[src/rtl/uart_tx_arb_pkg.sv]
// Shared types and constants for the UART TX arbiter.
package uart_tx_arb_pkg;

  typedef enum logic [1:0] {
    StIdle,
    StLaunch,
    StWaitBusy,
    StWaitDone
  } arb_state_e;

  localparam int unsigned DefBusyTimeout = 4;

  // Width of a requester index; never below one bit.
  function automatic int unsigned grant_w(input int unsigned n);
    return (n > 1) ? $clog2(n) : 1;
  endfunction

endpackage

[src/rtl/uart_arb_rr_pick.sv]
// Combinational winner picker for the UART TX arbiter.
// UART_TX_ARB_FIXED_PRIO_EN: lowest index always wins (may starve higher indices);
// otherwise round-robin starting one past i_last and wrapping.
module uart_arb_rr_pick
  import uart_tx_arb_pkg::*;
#(
  parameter int unsigned NUM_REQ = 4,
  parameter int unsigned IdW     = grant_w(NUM_REQ)
) (
  input  logic [NUM_REQ-1:0] i_req,
  input  logic [IdW-1:0]     i_last,
  output logic               o_any,
  output logic [IdW-1:0]     o_idx
);

`ifdef UART_TX_ARB_FIXED_PRIO_EN
  logic w_unused_last;
  assign w_unused_last = ^i_last;

  // Scan downwards so the lowest asserted index is written last.
  always_comb begin
    o_any = 1'b0;
    o_idx = '0;
    for (int i = int'(NUM_REQ) - 1; i >= 0; i--) begin
      if (i_req[i]) begin
        o_any = 1'b1;
        o_idx = IdW'(i);
      end
    end
  end
`else
  logic [31:0] w_cand;

  // Scan offsets from farthest to nearest so the nearest candidate after i_last wins.
  always_comb begin
    o_any  = 1'b0;
    o_idx  = '0;
    w_cand = '0;
    for (int unsigned off = NUM_REQ; off >= 1; off--) begin
      w_cand = (32'(i_last) + off) % NUM_REQ;
      if (i_req[w_cand]) begin
        o_any = 1'b1;
        o_idx = IdW'(w_cand);
      end
    end
  end
`endif

endmodule

[src/rtl/uart_tx_arbiter.sv]
// Shares one UART_TX serializer among NUM_REQ byte producers.
// Optional build macro: UART_TX_ARB_FIXED_PRIO_EN selects fixed priority in the picker.
module uart_tx_arbiter
  import uart_tx_arb_pkg::*;
#(
  parameter int unsigned WIDTH        = 8,
  parameter int unsigned NUM_REQ      = 4,
  parameter int unsigned BUSY_TIMEOUT = DefBusyTimeout
) (
  input  logic                         i_clk,
  input  logic                         i_rst,
  input  logic [NUM_REQ-1:0]           i_req_valid,
  input  logic [NUM_REQ*WIDTH-1:0]     i_req_data,
  input  logic [NUM_REQ-1:0]           i_req_par_en,
  input  logic [NUM_REQ-1:0]           i_req_par_typ,
  output logic [NUM_REQ-1:0]           o_req_ack,
  output logic [WIDTH-1:0]             o_tx_p_data,
  output logic                         o_tx_data_valid,
  output logic                         o_tx_par_en,
  output logic                         o_tx_par_typ,
  input  logic                         i_tx_busy,
  output logic [grant_w(NUM_REQ)-1:0]  o_grant_id,
  output logic                         o_active,
  output logic                         o_err
);

  localparam int unsigned IdW  = grant_w(NUM_REQ);
  localparam int unsigned CntW = $clog2(BUSY_TIMEOUT + 1);

  arb_state_e       r_state, w_state_next;
  logic [IdW-1:0]   r_grant_id, r_last_grant, w_pick_idx;
  logic             w_pick_any, w_grant, w_err_set;
  logic [WIDTH-1:0] r_tx_data;
  logic             r_par_en, r_par_typ, r_err;
  logic [CntW-1:0]  r_cnt, w_cnt_next;

  uart_arb_rr_pick #(
    .NUM_REQ (NUM_REQ),
    .IdW     (IdW)
  ) u_pick (
    .i_req  (i_req_valid),
    .i_last (r_last_grant),
    .o_any  (w_pick_any),
    .o_idx  (w_pick_idx)
  );

  // Next-state, grant strobe and busy-timeout counter.
  always_comb begin
    w_state_next = r_state;
    w_cnt_next   = r_cnt;
    w_grant      = 1'b0;
    w_err_set    = 1'b0;
    unique case (r_state)
      StIdle: begin
        // A busy line with no launch of ours is a stale/external frame: hold off.
        if (!i_tx_busy && w_pick_any) begin
          w_grant      = 1'b1;
          w_state_next = StLaunch;
        end
      end
      StLaunch: begin
        w_cnt_next   = '0;
        w_state_next = StWaitBusy;
      end
      StWaitBusy: begin
        if (i_tx_busy) begin
          w_state_next = StWaitDone;
        end else if (r_cnt == CntW'(BUSY_TIMEOUT - 1)) begin
          w_err_set    = 1'b1;
          w_state_next = StIdle;
        end else begin
          w_cnt_next = r_cnt + 1'b1;
        end
      end
      StWaitDone: begin
        if (!i_tx_busy) w_state_next = StIdle;
      end
      default: w_state_next = StIdle;
    endcase
  end

  // State, frame latches and sticky error; winner's config captured on the grant edge.
  always_ff @(posedge i_clk) begin
    if (i_rst) begin
      r_state      <= StIdle;
      r_cnt        <= '0;
      r_grant_id   <= '0;
      r_last_grant <= IdW'(NUM_REQ - 1);
      r_tx_data    <= '0;
      r_par_en     <= 1'b0;
      r_par_typ    <= 1'b0;
      r_err        <= 1'b0;
    end else begin
      r_state <= w_state_next;
      r_cnt   <= w_cnt_next;
      if (w_err_set) r_err <= 1'b1;
      if (w_grant) begin
        r_grant_id   <= w_pick_idx;
        r_last_grant <= w_pick_idx;
        r_tx_data    <= i_req_data[w_pick_idx*WIDTH +: WIDTH];
        r_par_en     <= i_req_par_en[w_pick_idx];
        r_par_typ    <= i_req_par_typ[w_pick_idx];
      end
    end
  end

  // Launch strobes are decoded from state so they last exactly one cycle.
  always_comb begin
    o_tx_data_valid = (r_state == StLaunch);
    o_req_ack       = o_tx_data_valid ? (NUM_REQ'(1) << r_grant_id) : '0;
    o_active        = (r_state != StIdle);
  end

  assign o_tx_p_data  = r_tx_data;
  assign o_tx_par_en  = r_par_en;
  assign o_tx_par_typ = r_par_typ;
  assign o_grant_id   = r_grant_id;
  assign o_err        = r_err;

endmodule

[config.mk]
export PLATFORM = asap7
export DESIGN_NAME = uart_tx_arbiter
export DESIGN_NICKNAME = d
export VERILOG_FILES = /design/src/rtl/uart_tx_arb_pkg.sv /design/src/rtl/uart_arb_rr_pick.sv /design/src/rtl/uart_tx_arbiter.sv
export SDC_FILE = /design/constraint.sdc
export NUM_CORES = 1
export LEC_CHECK = 0
export BUFFER_PORTS_ARGS = -buffer_cell BUFx2_ASAP7_75t_R
export CAP_MARGIN = 20
export CORE_MARGIN = 1
export CORE_UTILIZATION = 53
export CORNER = BC
export CTS_CLUSTER_SIZE = 40
export DETAILED_ROUTE_END_ITERATION = 7
export PLACE_DENSITY = 0.9
export RECOVER_POWER = 50
export SYNTH_ARGS = -nofsm -noshare
export SYNTH_HDL_FRONTEND = slang
export SYNTH_SLANG_ARGS = --single-unit
[constraint.sdc]
# times in ps, capacitances in fF
create_clock -name i_clk -period 320 [get_ports i_clk]
set_clock_uncertainty 10 [all_clocks]
set_input_delay 0 -clock i_clk [delete_from_list [all_inputs] [get_ports i_clk]]
set_output_delay 0 -clock i_clk [all_outputs]
set_load 1 [all_outputs]
Yosys cells after proc, flatten, opt, wreduce, memory -nomap -nowiden --
Cells that the tools add are included.
Storage, ports and cells: flip-flop bits (word level) 20, input port bits 47, output and inout port bits 19, word-level logic and storage cells 70
Operators by class: $add $sub $neg 5, magnitude comparators 5, eq/ne operators 9, shift-type cells 2, multiplexer cells 34, reductions and logical operators 7
Operator list (number):
- 32-bit by 6-bit indexed part select with 8-bit output | 1
- 2-bit 2-to-1 mux | 8
- 2-bit by 3-bit < comparator with 1-bit output (second input constant) | 5
- 1-bit 2-to-1 mux | 15
- 1-bit binary-select mux with 2-bit select | 6
- 2-bit != test (second input constant) | 4
- 2-bit one-hot mux with 4 select lines | 1
- 3-bit 2-to-1 mux | 2
- 3-bit one-hot mux with 2 select lines | 1
- 3-bit AND reduction | 2
- 2-bit by 1-bit adder with 2-bit output (second input constant) | 2
- 2-bit adder (second input constant) | 2
- 2-bit == test (second input constant) | 2
- 4-bit 2-to-1 mux | 1
- 2-bit nonzero test | 2
- 1-bit by 2-bit left shift with 4-bit output (first input constant) | 1
- 3-bit by 1-bit adder with 3-bit output (second input constant) | 1
- 3-bit by 2-bit == test with 1-bit output (second input constant) | 1
- 3-bit != test (second input constant) | 1
- 2-bit by 1-bit == test with 1-bit output (second input constant) | 1
- 2-bit zero test | 1
- 1-bit logical AND | 1
- 1-bit zero test | 1

Logic depth before layout (Yosys ltp) --
Gate-level depths: netlist (run 1).
word-level depth 10, gate-level depth with buffers 7

Cells and area by module --
A second synthesis (run 1) with hierarchy kept.
Unflattened totals: cell total of the unflattened synthesis 168, area, all modules 21.739 um^2
Modules (own cells, without submodules):
- uart_tx_arbiter | times used 1, cells each 152, area each 20.441 um^2
- uart_arb_rr_pick | times used 1, cells each 16, area each 1.298 um^2

Least setup slack after synthesis (run 1) --
No wires, ideal clock.
path kind register to register, start point register r_last_grant[0], end point register r_tx_data[6] (netlist: o_tx_p_data[6]), data arrival time 164.4 ps, required time 295.0 ps, slack 130.5 ps, stages on the path, launching flop included 8, path buffers 1, clock period less this slack 189.5 ps, path through DFFHQNx1 -> NAND2x1 -> OA211x2 -> OAI21x1 -> BUFx4f -> AND2x2 -> OA21x2 -> AO21x2
Between the ends: word-level cells in the longest chain between the ends 10
RTL lines:
- start: declaration | RTL line uart_tx_arbiter.sv:31 | logic [IdW-1:0] r_grant_id, r_last_grant, w_pick_idx;
- start signal: assignment | RTL line uart_tx_arbiter.sv:88 | r_last_grant <= IdW'(NUM_REQ - 1);
- start signal: assignment | RTL line uart_tx_arbiter.sv:99 | r_last_grant <= w_pick_idx;
- parallel branches: the longest is 10 deep, another holds 2-bit by 1-bit adder with 2-bit output
- end signal: assignment | RTL line uart_tx_arbiter.sv:100 | r_tx_data <= i_req_data[w_pick_idx*WIDTH +: WIDTH];
- end: declaration | RTL line uart_tx_arbiter.sv:33 | logic [WIDTH-1:0] r_tx_data;
Several ways; the timed one is not identified. The select of a mux whose other input is x is not followed. A chain may end at the register's enable or synchronous reset.

Final worst setup path (run 1) --
Ends and elaborated chain as after synthesis.

==> results by group, run 1 <==
Status
  • Status: finished, final reports clean

Layout
  • Ant. Diodes: 0
  • Share of post-route cells with drive strength above 1: 0.5638
  • Area Overhead vs Synth: 45.24%
  • Fin nets: 330

Placement
  • Gpl congestion: a little over 0.5
  • I/O Buffers: 65
  • Post-DP HPWL: 356.3 microns
  • Post-Place Setup Slack: between 80 and 90 ps

Timing
  • Final hold vios: 0
  • RSZ-0062 raised after global routing: no
  • Total negative setup slack: 0 ps
  • Minimum clock period: around 250 ps
  • Fmax: 3959 MHz
  • Slew Limit Fails: 0
  • Measured slew at the worst slew-check pin: roughly 130 ps
  • Final setup violation count: 0
  • Fin worst setup slack: slightly below 70 ps
  • Final worst-path cycle share: 0.7894
  • Worst relative slew slack: 0.5853

Setup path
  • Element type at the critical path end: register
  • Setup crit start: r_last_grant[0]
  • Worst R2R Start: r_last_grant[0]
  • Crit path launch type: register
  • FF-to-FF setup slack: 67 ps
  • Max FO, Critical Path: 25
  • Req. time, crit path: ~340 ps
  • Critical Path AT: around 270 ps
  • Critical path class: register to register

Clocking
  • Root Buffer: BUFx2
  • Hold Buf Count CTS: between 40 and 50
  • Post-CTS setup buffer count: 0
  • Largest buffer count on any clock path: 2
  • Depth of the CTS H-tree: 1
  • CTS buffer count: 3
  • Num Clock Sinks: 20
  • Post-CTS resize count: 0
  • Clock insertion delay at the later pin of the skew report: 35 ps
  • CTS clk-pin slew, worst paths: 27 ps
  • TritonCTS clock tree: built

Routing
  • Mean routed wirelength per cell: 1.678 microns
  • Residual DRC: 0
  • Final ANT Viol Nets: 0
  • Routed vias/inst: 6.288
  • WL final: roughly 550 microns
  • Vias: between 2,000 and 2,500
  • DRT Pass-1 Iters: 4
  • Starting DRT DRC Count: 39

Power and ir drop
  • Cell Pwr Density: ~10,000 nW/um^2
  • Maximum vdd ir drop: about 3.7 mV
  • Pleak: around 18 nW

Die
  • Die H: just over 8 microns
  • Die Wd: roughly 8 microns
  • Core area: about 36 sq um
  • Die area: about 66 sq um
  • Boundary Pins: 66
  • Initial Util: 0.5499
  • Rows: 22

Global route
  • Routing usage on M3: 0.2235
  • Largest net degree at the start of global routing: 26
  • GRT M2 Usage: 0.1927
  • Number of global-route vias before repair: between 2,000 and 2,500
  • Busiest grt layer: M3
  • GRT Total Usage: 0.1046
  • Gr ovfl total: 0
  • Global-route M4 utilization: 0.04432
  • First-pass GRT wire length: around 900 microns

Synth
  • Avg Cell Area, Syn: around 0.11 sq um
  • Top cells by area, synth: DFFHQNx1, AND2x2, AO21x1, INVx1, AND3x1
  • Synth warn: 1
  • Cell taking the most area after synthesis: DFFHQNx1
  • Seq/Total Area, Yosys: 0.2952
  • Netlist cell types: 26
  • Post-Syn Area: roughly 20 sq um
  • Yosys reg bits: 20
  • Post-Syn Nets: 222
  • Yosys top cell area share: 0.2952
  • Post-Syn Instances: 175

Min path
  • Min-delay worst type: input pin to register
  • HP Start: i_req_data[2]

Run
  • Max Cap Viol: 0
## critical path: stages (launching register included)
cell	delay (ps)
DFFHQNx1	52
NAND2x1	9
OA211x2	28
OAI21x1	58
AND2x2	29
OA21x2	15
BUFx2	12
AO21x2	14
BUFx2	13
## area by class of cell
class | instances | area [sq um]
Clock buffer | 4 | 0.3353
Fill cell | 174 | 7.232
Inverter | 29 | 1.268
Multi-Input combinational cell | 119 | 11.96
Sequential cell | 20 | 5.832
Tap cell | 44 | 1.283
Timing Repair Buffer | 110 | 8.019
## report_power, final
part	internal [mW]	switching (mW)	leakage, nW	total (mW)
Clock	0.0203	0.0314	0.217	0.0517
Combinational	0.0718	0.0575	14.4	0.129
Sequential	0.108	0.00664	3.20	0.115
## per-stage QoR
stage                     utilization  cell area, sq um  std cells  total power [mW]  hold slack (ps)
after detailed placement       0.6981             25.08        277            0.2266            12.37
after global routing           0.7987             28.69        326            0.3030            1.651
final                          0.7987             28.69        326            0.2961            2.339
after global placement         0.6981             25.08        277            0.2254            11.76
after floorplan                     -             19.76        175            0.2007            4.729
after CTS                      0.7987             28.69        326            0.2920            1.199
## sequential cells by signal, indices dropped and copies added, names as in the netlist
name and cells:
o_grant_id 2, r_cnt 3, o_err 1, r_last_grant 2
o_tx_p_data 8, r_state 2, o_tx_par_typ 1, o_tx_par_en 1
## cell families (layout without fill, tap and decap cells)
family,count (synthesis),in the layout,share of synthesized area
buffers and inverters,36,143,0.09963
DFF,20,20,0.2952
AOI/OAI and AO/OA,53,53,0.3055
and+or+nand+nor,66,66,0.2996
## synth_stat cells
cell type  count
OR3x1          5
OR4x1          2
BUFx2          4
AO32x1         7
OR2x2          3
NOR2x1         9
AOI21x1        1
AO21x1        15
AO22x1         5
OA21x2         8
AOI211x1       4
OR3x2          2
INVx1         29
BUFx6f         2
AND3x1        12
NAND2x1        8
AO221x1        2
AND2x2        23
AO21x2         3
DFFHQNx1      20
BUFx4f         1
OA211x2        6
AND4x1         1
AOI221x1       1
OAI21x1        1
NOR3x1         1
## cell usage in the layout (no fill, tap or decap), types with 2 or more instances in the layout
cell type / instances
DFFHQNx1: 20
NAND2x1: 8
OR3x1: 5
OA21x2: 8
AND3x1: 12
AOI211x1: 4
AO21x1: 15
OR3x2: 2
AO22x1: 5
AND2x2: 23
OA211x2: 6
AO32x1: 7
OR2x2: 3
AO221x1: 2
BUFx2: 113
NOR2x1: 9
AO21x2: 3
OR4x1: 2
INVx1: 29
## routing by layer
layer | up-vias | part of all wire | wire [microns]
M1 | 816 | - | -
M2 | 1034 | 0.32 | 175
M3 | 160 | 0.49 | 267
M4 | 40 | 0.12 | 65
M5 | 0 | 0.071 | 39
M6 | 0 | 0 | 0
M7 | - | 0 | 0
## worst paths after layout
kind / end / cells past startpoint
worst max register to register: o_tx_p_data[6] / 8
worst max-delay path: o_tx_p_data[6] / 8
worst min register to register: o_err / 2
worst min-delay path: o_tx_p_data[2] / 4
Note: power is estimated with default switching activity, not from simulation.
==> run 2: changes to the inputs <==
--- a/config.mk
+++ b/config.mk
@@ -5,14 +5,15 @@
 export SDC_FILE = /design/constraint.sdc
 export NUM_CORES = 1
 export LEC_CHECK = 0
+export ABC_AREA = 1
 export BUFFER_PORTS_ARGS = -buffer_cell BUFx2_ASAP7_75t_R
 export CAP_MARGIN = 20
 export CORE_MARGIN = 1
-export CORE_UTILIZATION = 53
+export CORE_UTILIZATION = 47
 export CORNER = BC
 export CTS_CLUSTER_SIZE = 40
 export DETAILED_ROUTE_END_ITERATION = 7
-export PLACE_DENSITY = 0.9
+export PLACE_DENSITY = 0.81
 export RECOVER_POWER = 50
 export SYNTH_ARGS = -nofsm -noshare
 export SYNTH_HDL_FRONTEND = slang
==> constraint.sdc (replaced) <==
# times in ps, capacitances in fF
create_clock -name i_clk -period 230 [get_ports i_clk]
set_clock_uncertainty 10 [all_clocks]
set_input_delay 0 -clock i_clk [delete_from_list [all_inputs] [get_ports i_clk]]
set_output_delay 0 -clock i_clk [all_outputs]
set_load 1 [all_outputs]
==> run 2 against run 1 <==
The flow now finishes with violations (setup timing). Sequential share of layout area shrank 6.3 points. Wire length rose by 48%. Worst hold slack worse by 0.58 ps. Maximum frequency increased by 1.5%. First-iteration DRC count shrank 23%. Synthesized cell count grew 35%. Cell area grew 45%. Critical path type unchanged. Largest cell class unchanged.
==> results by group, run 2 <==
Power and ir drop
  • Cell Pwr Density: ~29,000 nW/um^2
  • Maximum vdd ir drop: ~8.4 mV
  • Pleak: 26.24 nW
  • Total power: roughly 1.2 mW

Placement
  • Gpl congestion: approximately 0.52
  • I/O Buffers: 65
  • Post-Place Setup Slack: -8.433 ps
  • Dpl cells: around 370
  • Post-DP HPWL: 440.5 microns

Routing
  • WL final: 807 microns
  • Residual DRC: 0
  • WL M2: 243 microns
  • Vias: ~2,800
  • Starting DRT DRC Count: 30
  • DRT Pass-1 Iters: 2
  • Routed vias/inst: around 6
  • M4 wire length: just under 100 microns
  • Mean routed wirelength per cell: ~1.7 microns
  • Final ANT Viol Nets: 0
  • Routed wl M3: around 430 microns

Layout
  • Area Overhead vs Synth: 59.54%
  • Most frequent cells in the layout: BUFx2, INVx1, AOI21x1, NAND2x1, BUFx3
  • Max reg flops: 8
  • Ant. Diodes: 0
  • Most common cell after layout, fill and taps aside: BUFx2
  • Post-Route Utilization: 0.7707
  • Fin nets: roughly 460
  • Share of post-route cells with drive strength above 1: 0.5542
  • Final Non-Filler Cells: between 400 and 500

Clocking
  • TritonCTS clock tree: built
  • Clock insertion delay at the later pin of the skew report: approximately 36 ps
  • Root Buffer: BUFx2
  • Largest buffer count on any clock path: 2
  • CTS buffer count: 3
  • Num Clock Sinks: 20
  • Depth of the CTS H-tree: 1
  • CTS clk-pin slew, worst paths: 29 ps

Synth
  • XOR/XNOR share of the synthesized area: 0.01287
  • Seq/Total Area, Yosys: 0.2238
  • Netlist cell types: 24
  • Post-synthesis compound-gate area fraction: 0.2781
  • Cell taking the most area after synthesis: DFFHQNx1
  • Post-synth top cells: INVx1, AOI21x1, NAND2x1, DFFHQNx1, NOR2x1
  • Top_reg_cell synth: DFFHQNx1
  • Avg Cell Area, Syn: between 0.1 and 0.15 sq um
  • Synth warn: 1
  • Simple-gate share of the synthesized area: 0.3688
  • Top-count cell post-synth: INVx1
  • Adder-cell area share of the yosys netlist: 0
  • Top cells by area, synth: DFFHQNx1, AOI21x1, NAND2x1, INVx1, NOR2x1
  • Post-Syn Instances: ~240
  • Post-Syn Area: between 20 and 30 sq um
  • Yosys top cell area share: 0.2238
  • Async SR Flop Fraction: 0
  • Post-Syn Nets: between 200 and 300
  • Yosys reg bits: 20
  • Largest family of logic cells by synthesized area: simple AND/OR/NAND/NOR gates

Timing
  • Measured slew at the worst slew-check pin: approximately 46 ps
  • Fin worst setup slack: -18.93 ps
  • Final setup violation count: 11
  • Final hold vios: 0
  • Fmax: roughly 4000 MHz
  • RSZ-0062 raised after global routing: yes
  • Worst relative slew slack: 0.8577
  • Slew Limit Fails: 0
  • Hold slack: 1.761 ps
  • Minimum clock period: around 250 ps
  • Final worst-path cycle share: 1.082

Setup path
  • Cell Chain, Critical Path: BUFx6f -> XOR2x1 -> NOR2x1 -> BUFx3 -> AOI21x1 -> NAND2x1 -> INVx2 -> NAND2x2 -> AOI21x1 -> AO21x2 -> NOR2x2
  • Element type at the critical path end: register
  • Critical Path AT: between 200 and 300 ps
  • Req. time, crit path: roughly 250 ps
  • CP dominant cell by count: AOI21x1
  • Max FO, Critical Path: 8
  • Largest stage delay on the critical path: 58 ps
  • Critical path class: register to register
  • Crit path launch type: register
  • Slowest CP cell: DFFHQNx2

Min path
  • Min-delay worst type: input pin to register

Global route
  • Largest net degree at the start of global routing: 13
  • Gr ovfl total: 0
  • First-pass GRT wire length: approximately 1200 microns
  • GRT Total Usage: 0.1088
  • Number of global-route vias before repair: ~2,700

Die
  • Core area: about 54 sq um
  • Boundary Pins: 66
  • Initial Util: 0.4831
  • Die Wd: 9.445 microns
  • Die H: around 9.4 microns
  • Rows: 27
  • Die area: about 89 sq um

Status
  • Failing checks: setup timing
  • Status: complete, but fails checks

Run
  • Max Cap Viol: 0
-- run 2: cell families after synthesis --
group,after synthesis
compound gates,66
xor+xnor,2
buf+inv,53
flops,20
simple gates,95
-- run 2: critical path: cells and delay by family, from the launching register on --
kind | cells | cell delay, ps
buffers and inverters | 3 | 49
XOR/XNOR | 1 | 21
AND/OR/NAND/NOR | 4 | 61
AO/OA/AOI/OAI | 3 | 39
flip-flops | 1 | 58
-- run 2: repair_timing --
action | in CTS | in global routing
cloned | 1 | 1
resized for setup | 7 | 9
pin swaps | 11 | 15
setup buffers | 3 | 6
hold endpoints to repair | 14 | 0
hold buffers | 86 | 0
setup endpoints to repair | 8 | 15
-- run 2: per-layer routing --
metal	vias up	GRT usage	part of all wire
M1	1098	-	-
M6	0	0	0
M5	0	0.03093	0.046
M7	-	0	0
M4	37	0.04487	0.12
M3	244	0.2496	0.53
M2	1398	0.1973	0.30
-- run 2: where the power goes --
part	internal [mW]	switching (mW)
clock network	0.0234	0.0447
logic	0.405	0.482
registers	0.196	0.0356
total	0.624	0.563
-- run 2: cell type report --
class / instances / area, sq um
Multi-Input combinational cell: 163 / 17.66
Fill cell: 228 / 12.36
Clock buffer: 4 / 0.2916
Sequential cell: 20 / 5.847
Tap cell: 54 / 1.575
Inverter: 47 / 2.100
Timing Repair Buffer: 181 / 14.10
-- run 2: path summary, 6_finish.rpt --
check / start / to / slack [ps] / cells past startpoint
setup / recovery: r_last_grant[0] / o_tx_p_data[3] / -19 / 11
hold reg to reg: r_cnt[1] / r_cnt[1] / 36 / 2
hold / removal: i_req_data[4] / o_tx_p_data[4] / 2 / 7
setup reg to reg: r_last_grant[0] / o_tx_p_data[3] / -19 / 11
-- run 2: per-stage QoR --
| step | TNS [ps] | cell area [sq um] |
|---|---|---|
| after global routing | -225.4 | 41.57 |
| after global placement | -30.30 | 33.78 |
| final | -150.3 | 41.57 |
| after floorplan | -84.59 | 26.27 |
| after CTS | -71.14 | 40.90 |
| after detailed placement | -55.62 | 33.78 |
==> run 3: changes to the inputs <==
--- a/config.mk
+++ b/config.mk
@@ -9,11 +9,12 @@
 export BUFFER_PORTS_ARGS = -buffer_cell BUFx2_ASAP7_75t_R
 export CAP_MARGIN = 20
 export CORE_MARGIN = 1
-export CORE_UTILIZATION = 47
+export CORE_UTILIZATION = 48
 export CORNER = BC
+export CTS_BUF_LIST = BUFx2_ASAP7_75t_R BUFx4_ASAP7_75t_R BUFx8_ASAP7_75t_R
 export CTS_CLUSTER_SIZE = 40
 export DETAILED_ROUTE_END_ITERATION = 7
-export PLACE_DENSITY = 0.81
+export PLACE_DENSITY = 0.82
 export RECOVER_POWER = 50
 export SYNTH_ARGS = -nofsm -noshare
 export SYNTH_HDL_FRONTEND = slang
==> run 3 against run 2 <==
The flow still finishes with violations (setup timing). Register-to-register slack improved by 7 ps. Cell area decreased by 2.7%. Combinational power down 9.1%. Die area decreased by 1.6%. Maximum frequency increased by 2.9%. Wire length shrank 4.2%. Sequential share of layout area up 0.39 points. Worst hold slack got worse by 0.55 ps. Highest routed layer unchanged.
==> results by group, run 3 (synthesis gave the netlist of run 2 again) <==
Setup path
  • Req. time, crit path: 244 ps
  • Element type at the critical path end: register
  • Max FO, Critical Path: 10
  • Slowest CP cell: DFFHQNx2
  • CP dominant cell by count: AOI21x1
  • Worst-case reg-to-reg path depth: 11
  • Crit path launch type: register
  • Critical Path AT: 256 ps
  • Levels on crit path: 11
  • Buf/Inv on CP: 2
  • Cell Chain, Critical Path: BUFx6f -> XOR2x1 -> NOR2x1 -> NOR2x1 -> NAND2x1 -> AOI21x1 -> NOR2x2 -> BUFx6f -> OR2x2 -> AOI21x1 -> AOI21x1
  • Largest stage delay on the critical path: between 50 and 60 ps
  • Critical path class: register to register
  • Delay-heaviest family, CP: simple AND/OR/NAND/NOR gates

Power and ir drop
  • Maximum vdd ir drop: 7.884 mV
  • Pleak: roughly 25 nW
  • Cell Pwr Density: 27,680 nW/um^2

Die
  • Die H: between 9 and 10 microns
  • Die Wd: roughly 9.4 microns
  • Boundary Pins: 66
  • Rows: 26
  • Core area: a little over 50 sq um
  • Die area: 87.74 sq um
  • Initial Util: 0.5091

Layout
  • Area Overhead vs Synth: 55.23%
  • Ant. Diodes: 0
  • Most common cell after layout, fill and taps aside: BUFx2
  • Fin nets: approximately 450
  • Max reg flops: 8
  • Post-Route Utilization: 0.7903
  • Most frequent cells in the layout: BUFx2, INVx1, AOI21x1, NAND2x1, NOR2x1
  • Final Non-Filler Cells: 458
  • Share of post-route cells with drive strength above 1: 0.5345

Run
  • Max Cap Viol: 0

Routing
  • Final ANT Viol Nets: 0
  • Vias: about 2,700
  • Starting DRT DRC Count: 66
  • Mean routed wirelength per cell: about 1.7 microns
  • Residual DRC: 0
  • Routed vias/inst: between 5 and 6
  • DRT Pass-1 Iters: 4
  • WL final: just under 800 microns

Clocking
  • Root Buffer: BUFx2
  • Largest buffer count on any clock path: 2
  • TritonCTS clock tree: built
  • Depth of the CTS H-tree: 1
  • CTS clk-pin slew, worst paths: ~27 ps
  • Clock insertion delay at the later pin of the skew report: roughly 35 ps
  • Post-CTS setup buffer count: 0
  • Num Clock Sinks: 20
  • CTS buffer count: 3

Timing
  • Final hold vios: 0
  • Final setup violation count: 11
  • Hold slack: about 1.2 ps
  • Fin worst setup slack: -11.85 ps
  • Final worst-path cycle share: 1.052
  • Measured slew at the worst slew-check pin: ~44 ps
  • Minimum clock period: 241.9 ps
  • Worst relative slew slack: 0.8624
  • RSZ-0062 raised after global routing: yes
  • Fmax: a little over 4000 MHz
  • Slew Limit Fails: 0

Status
  • Failing checks: setup timing
  • Status: complete, but fails checks

Min path
  • Hold Path Stages: 7
  • Min-delay worst type: input pin to register

Global route
  • Number of global-route vias before repair: roughly 2,700
  • GRT Total Usage: 0.1110
  • First-pass GRT wire length: roughly 1200 microns
  • Largest net degree at the start of global routing: 13
  • Gr ovfl total: 0

Placement
  • Gpl congestion: 0.5271
  • Dpl cells: 368
  • I/O Buffers: 65
  • Post-DP HPWL: approximately 440 microns
[run 3: per-stage QoR]
stage                     setup TNS [ps]  area (sq um)  total power, mW  setup slack (ps)
after global routing              -144.0         40.44            1.152            -16.01
after detailed placement          -52.22         33.69           0.9779            -10.57
after CTS                         -47.07         40.40            1.095            -7.453
final                             -84.85         40.44            1.119            -11.85
after floorplan                   -84.59         26.27           0.8371            -10.09
after global placement            -30.56         33.69           0.9726            -6.967
[run 3: routing by layer]
layer | GRT usage | wire length, microns | vias up
M1 | - | - | 1081
M2 | 0.2097 | 247 | 1381
M3 | 0.2347 | 384 | 224
M4 | 0.04501 | 93 | 53
M5 | 0.04895 | 48 | 0
M6 | 0 | 0 | 0
M7 | 0 | 0 | -
[run 3: layout make-up]
type                    count  area [sq um]
multi-input cells         164         17.47
repair buffers            171         13.12
inverters                  47         2.100
flip-flops and latches     20         5.847
fillers                   208         10.73
well taps                  52         1.516
clock buffers               4        0.3937
[run 3: power by group]
part | internal (mW) | switching (mW)
registers | 0.196 | 0.0360
logic | 0.350 | 0.456
clock network | 0.0374 | 0.0434
[run 3: worst reg2reg max path: stages (launching register included)]
cell	delay [ps]
DFFHQNx2	56
BUFx6f	21
XOR2x1	22
NOR2x1	15
NOR2x1	11
NAND2x1	13
AOI21x1	14
NOR2x2	13
BUFx6f	18
OR2x2	20
AOI21x1	8
AOI21x1	10
[run 3: final timing paths]
check	from	to	slack, ps
worst max-delay path	r_last_grant[0]	o_tx_p_data[6]	-12
worst min-delay path	i_req_data[4]	o_tx_p_data[4]	1
worst min register to register	r_cnt[1]	r_cnt[1]	35
worst max register to register	r_last_grant[0]	o_tx_p_data[6]	-12
[run 3: what timing repair did]
| action | 4_1_cts | 5_1_grt |
|---|---|---|
| hold endpoints to repair | 14 | 0 |
| endpoints found under the setup margin | 8 | 13 |
| pin swaps | 11 | 2 |
| gates resized for setup | 1 | 2 |
| hold buffers | 85 | 0 |
| gates cloned | 1 | 0 |
